<file path="src/rtl/bus_sequencer.sv">
`default_nettype none
// ============================================================================
//  Module   : bus_sequencer
//  Purpose  : Shared system bus timing sequencer. Each CPU cycle of
//             CYCLE_LEN system clocks is split into four quarters:
//               Q0 video fetch, Q1 DMA window A, Q2-Q3 CPU access.
//             Q3 becomes DMA window B when the CPU is halted.
//             NUM_CH DMA requesters are served round-robin.
//  Ports    : clk_sys_i, reset_i        clock, async active-high reset
//             cpu_ready_i, bus_rw_ni    CPU run/halt and CPU direction
//             bus_data_i                data bus, captured on DMA reads
//             ch_*_i / ch_done_o        per-channel request and completion
//             rd_data_o                 last DMA read data
//             phi2_o, cpu_*_o           CPU clock and CPU bus strobes
//             video_*_o                 video slot and fetch strobes
//             dma_*_o                   granted channel's bus cycle
//  Revision : 1.0  initial release
// ============================================================================
module bus_sequencer #(
  parameter int NUM_CH     = 2,
  parameter int ADDR_WIDTH = 17,
  parameter int DATA_WIDTH = 8,
  parameter int CYCLE_LEN  = 16
) (
  input  logic                         clk_sys_i,
  input  logic                         reset_i,
  input  logic                         cpu_ready_i,
  input  logic                         bus_rw_ni,
  input  logic [DATA_WIDTH-1:0]        bus_data_i,
  input  logic [NUM_CH-1:0]            ch_pending_i,
  input  logic [NUM_CH-1:0]            ch_rw_ni,
  input  logic [NUM_CH*ADDR_WIDTH-1:0] ch_addr_i,
  input  logic [NUM_CH*DATA_WIDTH-1:0] ch_data_i,
  output logic [NUM_CH-1:0]            ch_done_o,
  output logic [DATA_WIDTH-1:0]        rd_data_o,
  output logic                         phi2_o,
  output logic                         cpu_enable_o,
  output logic                         cpu_read_o,
  output logic                         cpu_write_o,
  output logic                         video_select_o,
  output logic                         video_ram_strobe_o,
  output logic                         video_rom_strobe_o,
  output logic                         dma_select_o,
  output logic [NUM_CH-1:0]            dma_grant_o,
  output logic [ADDR_WIDTH-1:0]        dma_addr_o,
  output logic [DATA_WIDTH-1:0]        dma_data_o,
  output logic                         dma_rw_no,
  output logic                         dma_read_o,
  output logic                         dma_write_o
);

  localparam int CNT_W = $clog2(CYCLE_LEN);
  localparam int Q     = CYCLE_LEN / 4;
  localparam int QW    = CNT_W - 2;
  localparam int PTR_W = (NUM_CH > 1) ? $clog2(NUM_CH) : 1;
  localparam int SUM_W = PTR_W + 1;

  localparam logic [CNT_W-1:0] CNT_ARB_A   = CNT_W'(Q - 1);
  localparam logic [CNT_W-1:0] CNT_END_A   = CNT_W'(2 * Q - 1);
  localparam logic [CNT_W-1:0] CNT_ARB_B   = CNT_W'(3 * Q - 1);
  localparam logic [CNT_W-1:0] CNT_END_B   = CNT_W'(4 * Q - 1);
  localparam logic [CNT_W-1:0] CNT_VRAM    = CNT_W'(Q / 2 - 1);
  localparam logic [CNT_W-1:0] CNT_VROM    = CNT_W'(Q - 1);
  localparam logic [CNT_W-1:0] CNT_WR_LO   = CNT_W'(2 * Q + 1);
  localparam logic [CNT_W-1:0] CNT_WR_HI   = CNT_W'(4 * Q - 2);
  localparam logic [QW-1:0]    OFF_LAST    = QW'(Q - 1);
  localparam logic [QW-1:0]    OFF_CAPTURE = QW'(Q - 2);
  localparam logic [SUM_W-1:0] SUM_NUM_CH  = SUM_W'(NUM_CH);

  // --------------------------------------------------------------------------
  // State registers
  // --------------------------------------------------------------------------
  logic [CNT_W-1:0]      cnt_q,        cnt_d;
  logic [PTR_W-1:0]      ptr_q,        ptr_d;
  logic                  b_open_q,     b_open_d;
  logic                  sel_q,        sel_d;
  logic [NUM_CH-1:0]     grant_q,      grant_d;
  logic [ADDR_WIDTH-1:0] addr_q,       addr_d;
  logic [DATA_WIDTH-1:0] data_q,       data_d;
  logic                  rw_q,         rw_d;
  logic                  dma_read_q,   dma_read_d;
  logic                  dma_write_q,  dma_write_d;
  logic [NUM_CH-1:0]     done_q,       done_d;
  logic [DATA_WIDTH-1:0] rd_data_q,    rd_data_d;
  logic                  phi2_q,       phi2_d;
  logic                  cpu_en_q,     cpu_en_d;
  logic                  cpu_rd_q,     cpu_rd_d;
  logic                  cpu_wr_q,     cpu_wr_d;
  logic                  vsel_q,       vsel_d;
  logic                  vram_q,       vram_d;
  logic                  vrom_q,       vrom_d;

  // --------------------------------------------------------------------------
  // Round-robin search from ptr_q
  // --------------------------------------------------------------------------
  logic                  arb_found;
  logic [PTR_W-1:0]      arb_idx;
  logic [SUM_W-1:0]      arb_sum;
  logic [SUM_W-1:0]      ptr_inc;
  logic [NUM_CH-1:0]     arb_grant;
  logic [ADDR_WIDTH-1:0] arb_addr;
  logic [DATA_WIDTH-1:0] arb_data;
  logic                  arb_rw;

  always_comb begin
    arb_found = 1'b0;
    arb_idx   = '0;
    arb_sum   = '0;
    for (int i = 0; i < NUM_CH; i++) begin
      // (ptr + i) mod NUM_CH without a divider; ptr + i < 2*NUM_CH
      arb_sum = {1'b0, ptr_q} + SUM_W'(i);
      if (arb_sum >= SUM_NUM_CH) begin
        arb_sum = arb_sum - SUM_NUM_CH;
      end
      if (!arb_found && ch_pending_i[arb_sum[PTR_W-1:0]]) begin
        arb_found = 1'b1;
        arb_idx   = arb_sum[PTR_W-1:0];
      end
    end
  end

  // Select the winning channel's request fields.
  always_comb begin
    arb_grant = '0;
    arb_addr  = '0;
    arb_data  = '0;
    arb_rw    = 1'b1;
    for (int k = 0; k < NUM_CH; k++) begin
      if (arb_idx == PTR_W'(k)) begin
        arb_grant[k] = 1'b1;
        arb_addr     = ch_addr_i[k*ADDR_WIDTH +: ADDR_WIDTH];
        arb_data     = ch_data_i[k*DATA_WIDTH +: DATA_WIDTH];
        arb_rw       = ch_rw_ni[k];
      end
    end
  end

  assign ptr_inc = {1'b0, arb_idx} + SUM_W'(1);

  // --------------------------------------------------------------------------
  // Next-state logic. Every output register is loaded with the value that
  // belongs to cnt_d, so the outputs always match the counter they sit
  // beside and never glitch.
  // --------------------------------------------------------------------------
  logic          at_arb_a;
  logic          at_arb_b;
  logic          arb_now;
  logic          win_end;
  logic [1:0]    quarter_d;
  logic [QW-1:0] off_d;
  logic [QW-1:0] off_q;

  assign cnt_d     = cnt_q + 1'b1;   // power-of-two length wraps for free
  assign quarter_d = cnt_d[CNT_W-1 -: 2];
  assign off_d     = cnt_d[QW-1:0];
  assign off_q     = cnt_q[QW-1:0];
  assign at_arb_a  = (cnt_q == CNT_ARB_A);
  assign at_arb_b  = (cnt_q == CNT_ARB_B);
  assign arb_now   = at_arb_a || (at_arb_b && !cpu_ready_i);
  assign win_end   = (cnt_q == CNT_END_A) || (cnt_q == CNT_END_B);

  always_comb begin
    ptr_d     = ptr_q;
    b_open_d  = b_open_q;
    sel_d     = sel_q;
    grant_d   = grant_q;
    addr_d    = addr_q;
    data_d    = data_q;
    rw_d      = rw_q;
    rd_data_d = rd_data_q;

    // Window B is decided once per cycle; a cpu_ready_i change elsewhere
    // waits for the next sample point.
    if (at_arb_b) begin
      b_open_d = !cpu_ready_i;
    end else if (cnt_q == CNT_END_B) begin
      b_open_d = 1'b0;
    end

    if (arb_now) begin
      sel_d   = arb_found;
      grant_d = arb_found ? arb_grant : '0;
      addr_d  = arb_found ? arb_addr  : '0;
      data_d  = arb_found ? arb_data  : '0;
      rw_d    = arb_found ? arb_rw    : 1'b1;
      if (arb_found) begin
        ptr_d = (ptr_inc >= SUM_NUM_CH) ? '0 : ptr_inc[PTR_W-1:0];
      end
    end else if (win_end) begin
      sel_d   = 1'b0;
      grant_d = '0;
      addr_d  = '0;
      data_d  = '0;
      rw_d    = 1'b1;
    end

    // Capture on the last clock of the read strobe so the RAM has had the
    // whole strobe to drive the bus.
    if (sel_q && rw_q && (off_q == OFF_CAPTURE)) begin
      rd_data_d = bus_data_i;
    end

    dma_read_d  = sel_d &&  rw_d && (off_d != '0) && (off_d != OFF_LAST);
    dma_write_d = sel_d && !rw_d && (off_d != '0) && (off_d != OFF_LAST);
    done_d      = (sel_d && (off_d == OFF_LAST)) ? grant_d : '0;

    phi2_d   = cnt_d[CNT_W-1];
    vsel_d   = (quarter_d == 2'd0);
    vram_d   = (cnt_d == CNT_VRAM);
    vrom_d   = (cnt_d == CNT_VROM);
    cpu_en_d = (quarter_d == 2'd2) || ((quarter_d == 2'd3) && !b_open_d);
    cpu_rd_d = cpu_en_d && bus_rw_ni;
    cpu_wr_d = cpu_en_d && !bus_rw_ni &&
               (cnt_d >= CNT_WR_LO) && (cnt_d <= CNT_WR_HI);
  end

  // --------------------------------------------------------------------------
  // Registers
  // --------------------------------------------------------------------------
  always_ff @(posedge clk_sys_i or posedge reset_i) begin
    if (reset_i) begin
      cnt_q       <= '0;
      ptr_q       <= '0;
      b_open_q    <= 1'b0;
      sel_q       <= 1'b0;
      grant_q     <= '0;
      addr_q      <= '0;
      data_q      <= '0;
      rw_q        <= 1'b1;
      dma_read_q  <= 1'b0;
      dma_write_q <= 1'b0;
      done_q      <= '0;
      rd_data_q   <= '0;
      phi2_q      <= 1'b0;
      cpu_en_q    <= 1'b0;
      cpu_rd_q    <= 1'b0;
      cpu_wr_q    <= 1'b0;
      vsel_q      <= 1'b0;
      vram_q      <= 1'b0;
      vrom_q      <= 1'b0;
    end else begin
      cnt_q       <= cnt_d;
      ptr_q       <= ptr_d;
      b_open_q    <= b_open_d;
      sel_q       <= sel_d;
      grant_q     <= grant_d;
      addr_q      <= addr_d;
      data_q      <= data_d;
      rw_q        <= rw_d;
      dma_read_q  <= dma_read_d;
      dma_write_q <= dma_write_d;
      done_q      <= done_d;
      rd_data_q   <= rd_data_d;
      phi2_q      <= phi2_d;
      cpu_en_q    <= cpu_en_d;
      cpu_rd_q    <= cpu_rd_d;
      cpu_wr_q    <= cpu_wr_d;
      vsel_q      <= vsel_d;
      vram_q      <= vram_d;
      vrom_q      <= vrom_d;
    end
  end

  assign ch_done_o          = done_q;
  assign rd_data_o          = rd_data_q;
  assign phi2_o             = phi2_q;
  assign cpu_enable_o       = cpu_en_q;
  assign cpu_read_o         = cpu_rd_q;
  assign cpu_write_o        = cpu_wr_q;
  assign video_select_o     = vsel_q;
  assign video_ram_strobe_o = vram_q;
  assign video_rom_strobe_o = vrom_q;
  assign dma_select_o       = sel_q;
  assign dma_grant_o        = grant_q;
  assign dma_addr_o         = addr_q;
  assign dma_data_o         = data_q;
  assign dma_rw_no          = rw_q;
  assign dma_read_o         = dma_read_q;
  assign dma_write_o        = dma_write_q;

endmodule
`default_nettype wire

</file>
<file path="config.mk">
export PLATFORM = ihp-sg13g2
export DESIGN_NAME = bus_sequencer
export DESIGN_NICKNAME = d
export VERILOG_FILES = /design/src/rtl/bus_sequencer.sv
export SDC_FILE = /design/constraint.sdc
export NUM_CORES = 1
export LEC_CHECK = 0
export BUFFER_PORTS_ARGS = -buffer_cell sg13g2_buf_2
export CAP_MARGIN = 20
export CELL_PAD_IN_SITES_DETAIL_PLACEMENT = 2
export CELL_PAD_IN_SITES_GLOBAL_PLACEMENT = 2
export CORE_UTILIZATION = 29
export CTS_CLUSTER_SIZE = 8
export DETAILED_ROUTE_END_ITERATION = 7
export GPL_TIMING_DRIVEN = 0
export PLACE_DENSITY_LB_ADDON = 0.1
export SKIP_CTS_REPAIR_TIMING = 1
export SLEW_MARGIN = 20
export SYNTH_ARGS = -nofsm -noshare
export SYNTH_HDL_FRONTEND = slang
export SYNTH_SLANG_ARGS = --single-unit
</file>
<file path="constraint.sdc">
create_clock -name clk_sys_i -period 1.75 [get_ports clk_sys_i]
set_input_delay 0.525 -clock clk_sys_i [delete_from_list [all_inputs] [get_ports clk_sys_i]]
set_output_delay 0.525 -clock clk_sys_i [all_outputs]
set_load 0.1 [all_outputs]
</file>
==> impl_metrics.py, run 1 <==
metrics = {
    "outcome": {
        "outcome": "finished, final reports clean",
    },
    "floorplan": {
        "ioPinCount": 114,
        "taps": 0,
        "fp.dieH_um": 160.6,
        "dieWidth_um": 160.6,
        "core_um2": 15150,
        "start_util_pct": 30.18,
        "num_rows": 32,
        "dieArea_um2": 25790,
    },
    "global_route": {
        "overflow": 0,
        "grt.total_usage_pct": 5.713,
        "antenna_found_initial": 0,
        "grt_pass1_wl_um": 16330,
        "grt_max_degree": 9,
        "grt_pass1_vias": 2225,
    },
    "pwr": {
        "peakVddDrop_mv": 9.224,
        "p_leak_nw": 605.8,
        "finalPower_mw": 2.427,
        "powerDensity_nw_per_um2": 411.4,
    },
    "drt": {
        "drtPass1Iterations": 3,
        "drtIter0Drc": 47,
        "vias_per_cell": 5.284,
        "wl_um": 10850,
        "wl_per_cell_um": 31.07,
        "via_count": 1844,
        "antenna_left": 0,
        "route.detailed.drc": 0,
    },
    "clock_tree": {
        "cts_tree": "built",
        "numClockSinks": 53,
        "cts_buffer_depth": 2,
        "numCtsBuffers": 9,
        "clkTransAtPathRegs_ns": 0.06,
        "htree_levels": 3,
        "cts-root-buf": "buf_4",
        "clk-insertion-delay-late_ns": 0.23,
    },
    "layout": {
        "multi_input_area_um2": 1600,
        "fin_nets": 414,
        "instances_no_fill": 349,
        "antenna_cells": 0,
        "regArea_um2": 2596,
        "area_growth_pct": 29.00,
        "fillers": 1018,
        "drive_gt1_share_pct": 40.11,
    },
    "place": {
        "dpl.hpwl_um": 8846,
        "gp_routability_congestion": 0.5395,
        "placed_cells": 337,
        "numPortBuffers": 113,
    },
    "yosys": {
        "yosysWarnings": 1,
        "syn_area_per_cell_um2": 22.53,
        "muxShareOfSynthArea_pct": 13.49,
        "synth_compound_area_share_pct": 9.638,
        "ys_seq_area_share_pct": 56.76,
        "synth_comb_area_leader": "multiplexers",
        "ys_types": 27,
        "synth_cells": 203,
        "synth-xor-area-share_pct": 0.9520,
        "synth_fp_nets": 269,
        "netlist_area_um2": 4574,
        "synth_simple_gate_area_share_pct": 10.91,
        "synth-seq-cells": 53,
    },
    "setup_path": {
        "ff2ff_setup_slack_ns": 0.15,
        "setup.worst_path.class": "in -> reg",
        "r2r-end": "dma_addr_o[15]$_DFFE_PP0P_",
        "reg2reg_depth": 10,
        "endpoint_kind": "register",
        "worst-path-max-fanout": 8,
        "startpoint_type": "input pin",
        "r2r-start": "cnt_q[1]$_DFF_PP0_",
        "crit_required_ns": 1.87,
        "arrival_ns": 1.74,
    },
    "flow_run": {
        "drv_cap": 0,
    },
    "min_path": {
        "hold_path_startpoint": "dma_grant_o[0]$_DFF_PP0_",
        "hold_path_class": "reg -> reg",
        "hold_depth": 2,
        "min_to": "ch_done_o[0]$_DFF_PP0_",
    },
    "timing": {
        "finalClockSkew_ns": 0.006284,
        "finalMaxSlewViolations": 0,
        "fin_crit_ns": 1.617,
        "rsz0062_at_grt": "no",
        "hold_ws_ns": 0.2999,
        "relSlewSlack_pct": 89.02,
        "setup_violations": 0,
        "hold_viol": 0,
        "fanout_violations": 0,
        "tightest_slew_ns": 0.2752,
        "fin_crit_sh_pct": 92.38,
        "tns_ns": 0,
        "clock.fmax_mhz": 618.5,
    },
}
## final cells by class
class                   instances  area share (%)
multi-input cells             130           27.12
inverters                       7          0.6458
repair buffers                134           19.99
clock inverters                 3          0.2768
clock buffers                   9           2.214
plain buffers                  13           5.750
flip-flops and latches         53           44.00
## registers in the layout, indices dropped and copies added, names as in the netlist, 2 cells and up
register	cells
dma_addr_o	17
dma_data_o	8
rd_data_o	8
cnt_q	4
ch_done_o	2
dma_grant_o	2
## power breakdown
part	switching (mW)	internal (mW)	total [mW]
logic	0.169	0.121	0.291
registers	0.00938	1.66	1.67
clock network	0.275	0.195	0.471
total	0.454	1.97	2.43
## cell usage after synthesis
master    number  area [um^2]
dfrbpq_1      53         2596
mux2_1        34        616.9
a21o_1        27        342.9
and2_1        27        244.9
nand2_1       10        72.58
buf_8          7        165.1
inv_1          7        38.10
o21ai_1        6        54.43
nor3_1         5        45.36
buf_16         3        136.1
nand3_1        3        27.22
or2_1          3        27.22
a21oi_1        2        18.14
buf_4          2        29.03
xnor2_1        2        29.03
a21o_2         1        14.52
a22oi_1        1        10.85
and2_2         1        10.89
and3_1         1        12.70
buf_2          1        9.072
nand2_2        1        10.89
nand2b_1       1        9.072
nor2_1         1        7.258
nor2_2         1        10.89
nor2b_1        1        9.072
nor4_1         1        10.89
xor2_1         1        14.52
## layout by cell type, fill, tap and decap left out, types with 2 or more instances in the layout
| master | instances |
|---|---|
| xnor2_1 | 2 |
| buf_4 | 11 |
| o21ai_1 | 6 |
| and2_1 | 27 |
| nand3_1 | 3 |
| nor3_1 | 5 |
| a21oi_1 | 2 |
| a21o_1 | 27 |
| dfrbpq_1 | 53 |
| buf_8 | 7 |
| nand2_1 | 10 |
| buf_16 | 3 |
| inv_1 | 10 |
| buf_1 | 20 |
| or2_1 | 3 |
| buf_2 | 115 |
| mux2_1 | 34 |
## cell families after synthesis
| family | count (synthesis) |
|---|---|
| AND/OR/NAND/NOR | 56 |
| flip-flops | 53 |
| AO/OA/AOI/OAI | 37 |
| multiplexers | 34 |
| buffers and inverters | 20 |
| XOR/XNOR | 3 |
## worst max-delay path by stage
stage / start / end / slack [ns]
global placement: reset_i / cpu_enable_o$_DFF_PP0_ / -0.42
detailed placement: ch_pending_i[0] / dma_data_o[7]$_DFFE_PP0P_ / -0.16
CTS: cnt_q[1]$_DFF_PP0_ / dma_addr_o[15]$_DFFE_PP0P_ / -0.0007
global route: cnt_q[1]$_DFF_PP0_ / dma_addr_o[11]$_DFFE_PP0P_ / 0.02
floorplan: reset_i / b_open_q$_DFF_PP0_ / 0.09
finish: ch_pending_i[0] / dma_data_o[3]$_DFFE_PP0P_ / 0.13
## per-layer routing
layer | GRT usage (%) | up-vias | routed length, um
Metal5 | 0 | - | 0
Metal2 | 14.86 | 822 | 6274
Metal4 | 0 | 0 | 0
Metal3 | 8.711 | 0 | 4570
Metal1 | - | 1022 | -
## per-stage QoR
stage	util, %	instance area (um^2)	worst slack (ns)
after floorplan	-	4574	0.08916
after global placement	36.95	5599	-0.4159
after detailed placement	37.96	5752	-0.1607
after CTS	38.92	5899	-0.0007181
after global routing	38.94	5900	0.02354
final	38.94	5900	0.1333
## critical path: stages
cell	delay [ns]
buf_2	0.06
nand2b_1	0.07
nand2_1	0.07
buf_8	0.08
buf_1	0.24
buf_8	0.15
buf_1	0.21
mux2_1	0.22
a21o_1	0.11
(Power assumes the default switching activity.)
==> run 2: changes to the inputs <==
Settings changed: CELL_PAD_IN_SITES_DETAIL_PLACEMENT 2 to 1, CELL_PAD_IN_SITES_GLOBAL_PLACEMENT 2 to 1, CORE_UTILIZATION 29 to 39.
Clock period 1.75 ns to 1.6 ns, I/O delays scaled along.
==> run 2 against run 1 <==
Sequential power grew 9%; cell area barely moved; via count increased by 1.4%; die area decreased by 20%; critical path type is now reg -> reg; highest routed layer is now Metal4.
==> impl_metrics.py, run 2 (synthesis gave the netlist of run 1 again) <==
metrics = {
    "outcome": {
        "outcome": "finished, final reports clean",
    },
    "drt": {
        "drtPass1Iterations": 4,
        "drtIter0Drc": 66,
        "via_count": 1870,
        "wl_um": 10110,
        "wl_per_cell_um": 29.05,
        "route.detailed.drc": 0,
        "vias_per_cell": 5.374,
        "drt-metal2-wl_um": 5768,
        "antenna_left": 0,
        "route.metal4.wl_um": 5,
        "wl_metal3_um": 4336,
    },
    "layout": {
        "drive_gt1_share_pct": 41.95,
        "final_cell_mix": "120 x buf_2, 53 x dfrbpq_1, 34 x mux2_1",
        "largest_reg_flops": 17,
        "area_growth_pct": 29.08,
        "fillers": 750,
        "regArea_um2": 2596,
        "instances_no_fill": 348,
        "fin_nets": 413,
        "antenna_cells": 0,
        "final_area_um2": 5904,
        "postLayoutCoreUtil_pct": 51.65,
        "multi_input_area_um2": 1600,
        "final_common_cell": "buf_2",
    },
    "clock_tree": {
        "cts_tree": "built",
        "numCtsBuffers": 9,
        "numClockSinks": 53,
        "cts_buffer_depth": 2,
        "htree_levels": 3,
        "clk-insertion-delay-late_ns": 0.24,
        "clkTransAtPathRegs_ns": 0.05,
        "cts-root-buf": "buf_4",
    },
    "pwr": {
        "peakVddDrop_mv": 2.960,
        "finalPower_mw": 2.639,
        "powerDensity_nw_per_um2": 446.9,
        "p_leak_nw": 359.3,
    },
    "floorplan": {
        "fp.dieH_um": 143.3,
        "dieWidth_um": 143.3,
        "taps": 0,
        "start_util_pct": 40.02,
        "core_um2": 11430,
        "ioPinCount": 114,
        "dieArea_um2": 20530,
        "num_rows": 28,
    },
    "setup_path": {
        "cpMostUsedCell": "buf_2",
        "ff2ff_setup_slack_ns": 0.13,
        "crit_required_ns": 1.72,
        "reg2reg_depth": 10,
        "endpoint_kind": "register",
        "arrival_ns": 1.58,
        "setup.worst_path.class": "reg -> reg",
        "r2r-end": "dma_data_o[7]$_DFFE_PP0P_",
        "cp_slowest_stage_delay_ns": 0.22,
        "r2r-start": "cnt_q[1]$_DFF_PP0_",
        "crit_chain": "buf_16 > buf_2 > and2_2 > buf_8 > and3_1 > buf_8 > buf_2 > buf_16 > buf_2 > a21o_1",
        "worst-path-max-fanout": 8,
        "crit_slowest_cell": "dfrbpq_1",
        "startpoint_type": "register",
    },
    "timing": {
        "rsz0062_at_grt": "no",
        "finalClockSkew_ns": 0.005268,
        "tns_ns": 0,
        "tightest_slew_ns": 0.2593,
        "hold_ws_ns": 0.2993,
        "finalMaxSlewViolations": 0,
        "fin_ws_ns": 0.1340,
        "relSlewSlack_pct": 89.66,
        "fin_crit_ns": 1.466,
        "clock.fmax_mhz": 682.1,
        "fanout_violations": 0,
        "fin_crit_sh_pct": 91.62,
        "hold_viol": 0,
        "setup_violations": 0,
    },
    "min_path": {
        "min_to": "ch_done_o[0]$_DFF_PP0_",
        "hold_path_startpoint": "dma_grant_o[0]$_DFF_PP0_",
        "hold_path_class": "reg -> reg",
        "hold_depth": 2,
    },
    "place": {
        "gp_routability_congestion": 0.5470,
        "place_area_um2": 5746,
        "numPortBuffers": 113,
        "dpl.hpwl_um": 8290,
        "placed_cells": 336,
        "dp_slack_ns": -0.2853,
    },
    "global_route": {
        "antenna_found_initial": 0,
        "grt_pass1_vias": 2237,
        "overflow": 0,
        "grt.total_usage_pct": 6.820,
        "grt_max_degree": 9,
        "grt_pass1_wl_um": 15420,
    },
    "flow_run": {
        "drv_cap": 0,
    },
}
==> run 2: how the worst max path moves through the flow <==
| stage | start | to | slack [ns] | cells past startpoint |
|---|---|---|---|---|
| final | cnt_q[1]$_DFF_PP0_ | dma_data_o[7]$_DFFE_PP0P_ | 0.13 | 10 |
| after global routing | cnt_q[2]$_DFF_PP0_ | dma_data_o[1]$_DFFE_PP0P_ | 0.009 | 10 |
| after CTS | cnt_q[1]$_DFF_PP0_ | dma_data_o[7]$_DFFE_PP0P_ | -0.16 | 10 |
| after detailed placement | ch_pending_i[0] | dma_data_o[7]$_DFFE_PP0P_ | -0.29 | 9 |
| after global placement | reset_i | rd_data_o[0]$_DFFE_PP0P_ | 0.17 | 2 |
| after floorplan | cnt_q[3]$_DFF_PP0_ | dma_select_o$_DFF_PP0_ | 0.35 | 6 |
==> run 2: layout make-up <==
cell class | count | share of cell area (%)
plain buffers | 13 | 5.747
clock buffers | 9 | 2.213
clock inverters | 3 | 0.2766
inverters | 7 | 0.6761
multi-input cells | 130 | 27.11
flip-flops and latches | 53 | 43.98
repair buffers | 133 | 20.01
==> run 2: metal layers <==
metal | track usage (%) | share of wire (%) | vias to the layer above
Metal5 | 0 | 0 | -
Metal1 | - | - | 1024
Metal4 | 0 | 0.049 | 0
Metal2 | 17.56 | 57 | 844
Metal3 | 10.52 | 43 | 2
==> run 2: worst max-delay path: cells and delay by family, from the launching register on <==
kind	cells	cell delay, ns
simple gates	2	0.26
compound gates	1	0.12
flops	1	0.22
buf+inv	7	0.75
==> run 2: power breakdown <==
part / internal (mW) / total [mW] / switching, mW
clock network: 0.213 / 0.498 / 0.285
logic: 0.133 / 0.318 / 0.185
registers: 1.81 / 1.82 / 0.0102
total: 2.16 / 2.64 / 0.480
==> run 3: changes to the inputs <==
Settings changed: CORE_ASPECT_RATIO set to 0.5, SETUP_SLACK_MARGIN set to 0.4.
==> run 3 against run 2 <==
Die area is 2.2% higher; clock-buffer cell count stayed put; worst hold slack worse by 0.020 ns; sequential cell count stayed put; register-to-register slack better by 0.32 ns; cell count is 3.7% higher; first-iteration DRC count is 27% higher; global-route usage is 0.20 points lower; utilization is 7.3 points higher.
==> impl_metrics.py, run 3 (synthesis gave the netlist of run 1 again) <==
metrics = {
    "global_route": {
        "grt.total_usage_pct": 6.621,
        "grt_pass1_vias": 2163,
        "grt_max_degree": 11,
        "overflow": 0,
        "grt_pass1_wl_um": 15470,
        "antenna_found_initial": 0,
    },
    "setup_path": {
        "reg2reg_depth": 9,
        "r2r-start": "cnt_q[3]$_DFF_PP0_",
        "setup.worst_path.class": "in -> reg",
        "endpoint_kind": "register",
        "crit_start": "cpu_ready_i",
        "worst-path-max-fanout": 8,
        "ff2ff_setup_slack_ns": 0.45,
        "crit_required_ns": 1.66,
        "r2r-end": "dma_addr_o[4]$_DFFE_PP0P_",
        "startpoint_type": "input pin",
        "arrival_ns": 1.24,
    },
    "floorplan": {
        "core_um2": 10960,
        "start_util_pct": 41.72,
        "ioPinCount": 114,
        "dieArea_um2": 20990,
        "taps": 0,
        "fp.dieH_um": 111.6,
        "num_rows": 19,
        "dieWidth_um": 188.2,
    },
    "min_path": {
        "min_to": "ch_done_o[0]$_DFF_PP0_",
        "hold_path_startpoint": "dma_grant_o[0]$_DFF_PP0_",
        "hold_path_class": "reg -> reg",
        "hold_depth": 2,
    },
    "flow_run": {
        "drv_cap": 0,
    },
    "drt": {
        "antenna_left": 0,
        "wl_per_cell_um": 29.26,
        "drtPass1Iterations": 4,
        "drt-metal2-wl_um": 6027,
        "route.detailed.drc": 0,
        "via_count": 1910,
        "drtIter0Drc": 84,
        "route.metal4.wl_um": 48,
        "wl_um": 10560,
        "wl_metal3_um": 4486,
        "vias_per_cell": 5.291,
    },
    "clock_tree": {
        "cts_buffer_depth": 2,
        "numCtsBuffers": 9,
        "cts-root-buf": "buf_8",
        "numClockSinks": 53,
        "htree_levels": 3,
        "cts_tree": "built",
        "clkTransAtPathRegs_ns": 0.03,
        "clk-insertion-delay-late_ns": 0.17,
    },
    "timing": {
        "finalMaxSlewViolations": 0,
        "relSlewSlack_pct": 89.92,
        "rsz0062_at_grt": "yes",
        "fin_crit_sh_pct": 73.97,
        "fin_ws_ns": 0.4164,
        "clock.fmax_mhz": 844.9,
        "fanout_violations": 0,
        "tightest_slew_ns": 0.2527,
        "hold_ws_ns": 0.2795,
        "fin_crit_ns": 1.184,
        "tns_ns": 0,
        "finalClockSkew_ns": 0.002938,
        "setup_violations": 0,
        "hold_viol": 0,
    },
    "layout": {
        "postLayoutCoreUtil_pct": 58.94,
        "final_cell_mix": "120 x buf_2, 49 x dfrbpq_1, 34 x mux2_1",
        "instances_no_fill": 361,
        "fin_nets": 426,
        "final_common_cell": "buf_2",
        "antenna_cells": 0,
        "final_area_um2": 6461,
        "area_growth_pct": 41.25,
        "drive_gt1_share_pct": 45.71,
        "largest_reg_flops": 17,
    },
    "pwr": {
        "peakVddDrop_mv": 5.865,
        "powerDensity_nw_per_um2": 452.1,
        "finalPower_mw": 2.921,
        "p_leak_nw": 306.6,
    },
    "place": {
        "placed_cells": 336,
        "dp_slack_ns": -0.2172,
        "dpl.hpwl_um": 8383,
        "numPortBuffers": 113,
        "place_area_um2": 5750,
        "gp_routability_congestion": 0.5714,
    },
    "outcome": {
        "outcome": "finished, final reports clean",
    },
}
==> run 3: changes by cell type in the layout (fill, tap and decap cells not counted), moves of 4 or more <==
cell / delta
dfrbpq_2: +4
dfrbpq_1: -4
buf_16: +8
buf_8: +12
buf_4: -8
==> run 3: metal layers <==
layer,vias up,GRT usage (%),share of wire [%]
Metal2,853,17.05,57
Metal4,0,0,0.45
Metal3,6,10.33,42
Metal1,1051,-,-
Metal5,-,0,0
==> run 3: cell type report <==
type                    instances  area, um^2
clock inverters                 3       16.33
repair buffers                146        1628
flip-flops and latches         53        2604
inverters                       7       39.92
plain buffers                  13       348.4
fillers                       699        4502
clock buffers                   9       212.3
multi-input cells             130        1613
==> run 3: how the worst max path moves through the flow <==
| stage | cells after the start | end |
|---|---|---|
| 3_3_place_gp | 2 | rd_data_o[5]$_DFFE_PP0P_ |
| 6_report | 9 | dma_data_o[3]$_DFFE_PP0P_ |
| 4_1_cts | 10 | dma_addr_o[15]$_DFFE_PP0P_ |
| 2_1_floorplan | 6 | dma_addr_o[0]$_DFFE_PP0P_ |
| 5_1_grt | 9 | dma_data_o[1]$_DFFE_PP0P_ |
| 3_5_place_dp | 9 | dma_addr_o[13]$_DFFE_PP0P_ |
==> run 3: power by group <==
part	internal (mW)	switching (mW)	total, mW
registers	1.82	0.00977	1.83
logic	0.160	0.191	0.351
clock network	0.420	0.318	0.738
total	2.40	0.519	2.92
==> run 3: worst max-delay path, stage by stage <==
cell and delay [ns]:
buf_8 0.06, nor2b_2 0.08, a21o_2 0.15, buf_8 0.09, buf_16 0.07, buf_8 0.08
buf_16 0.07, and2_1 0.07, a21o_1 0.10
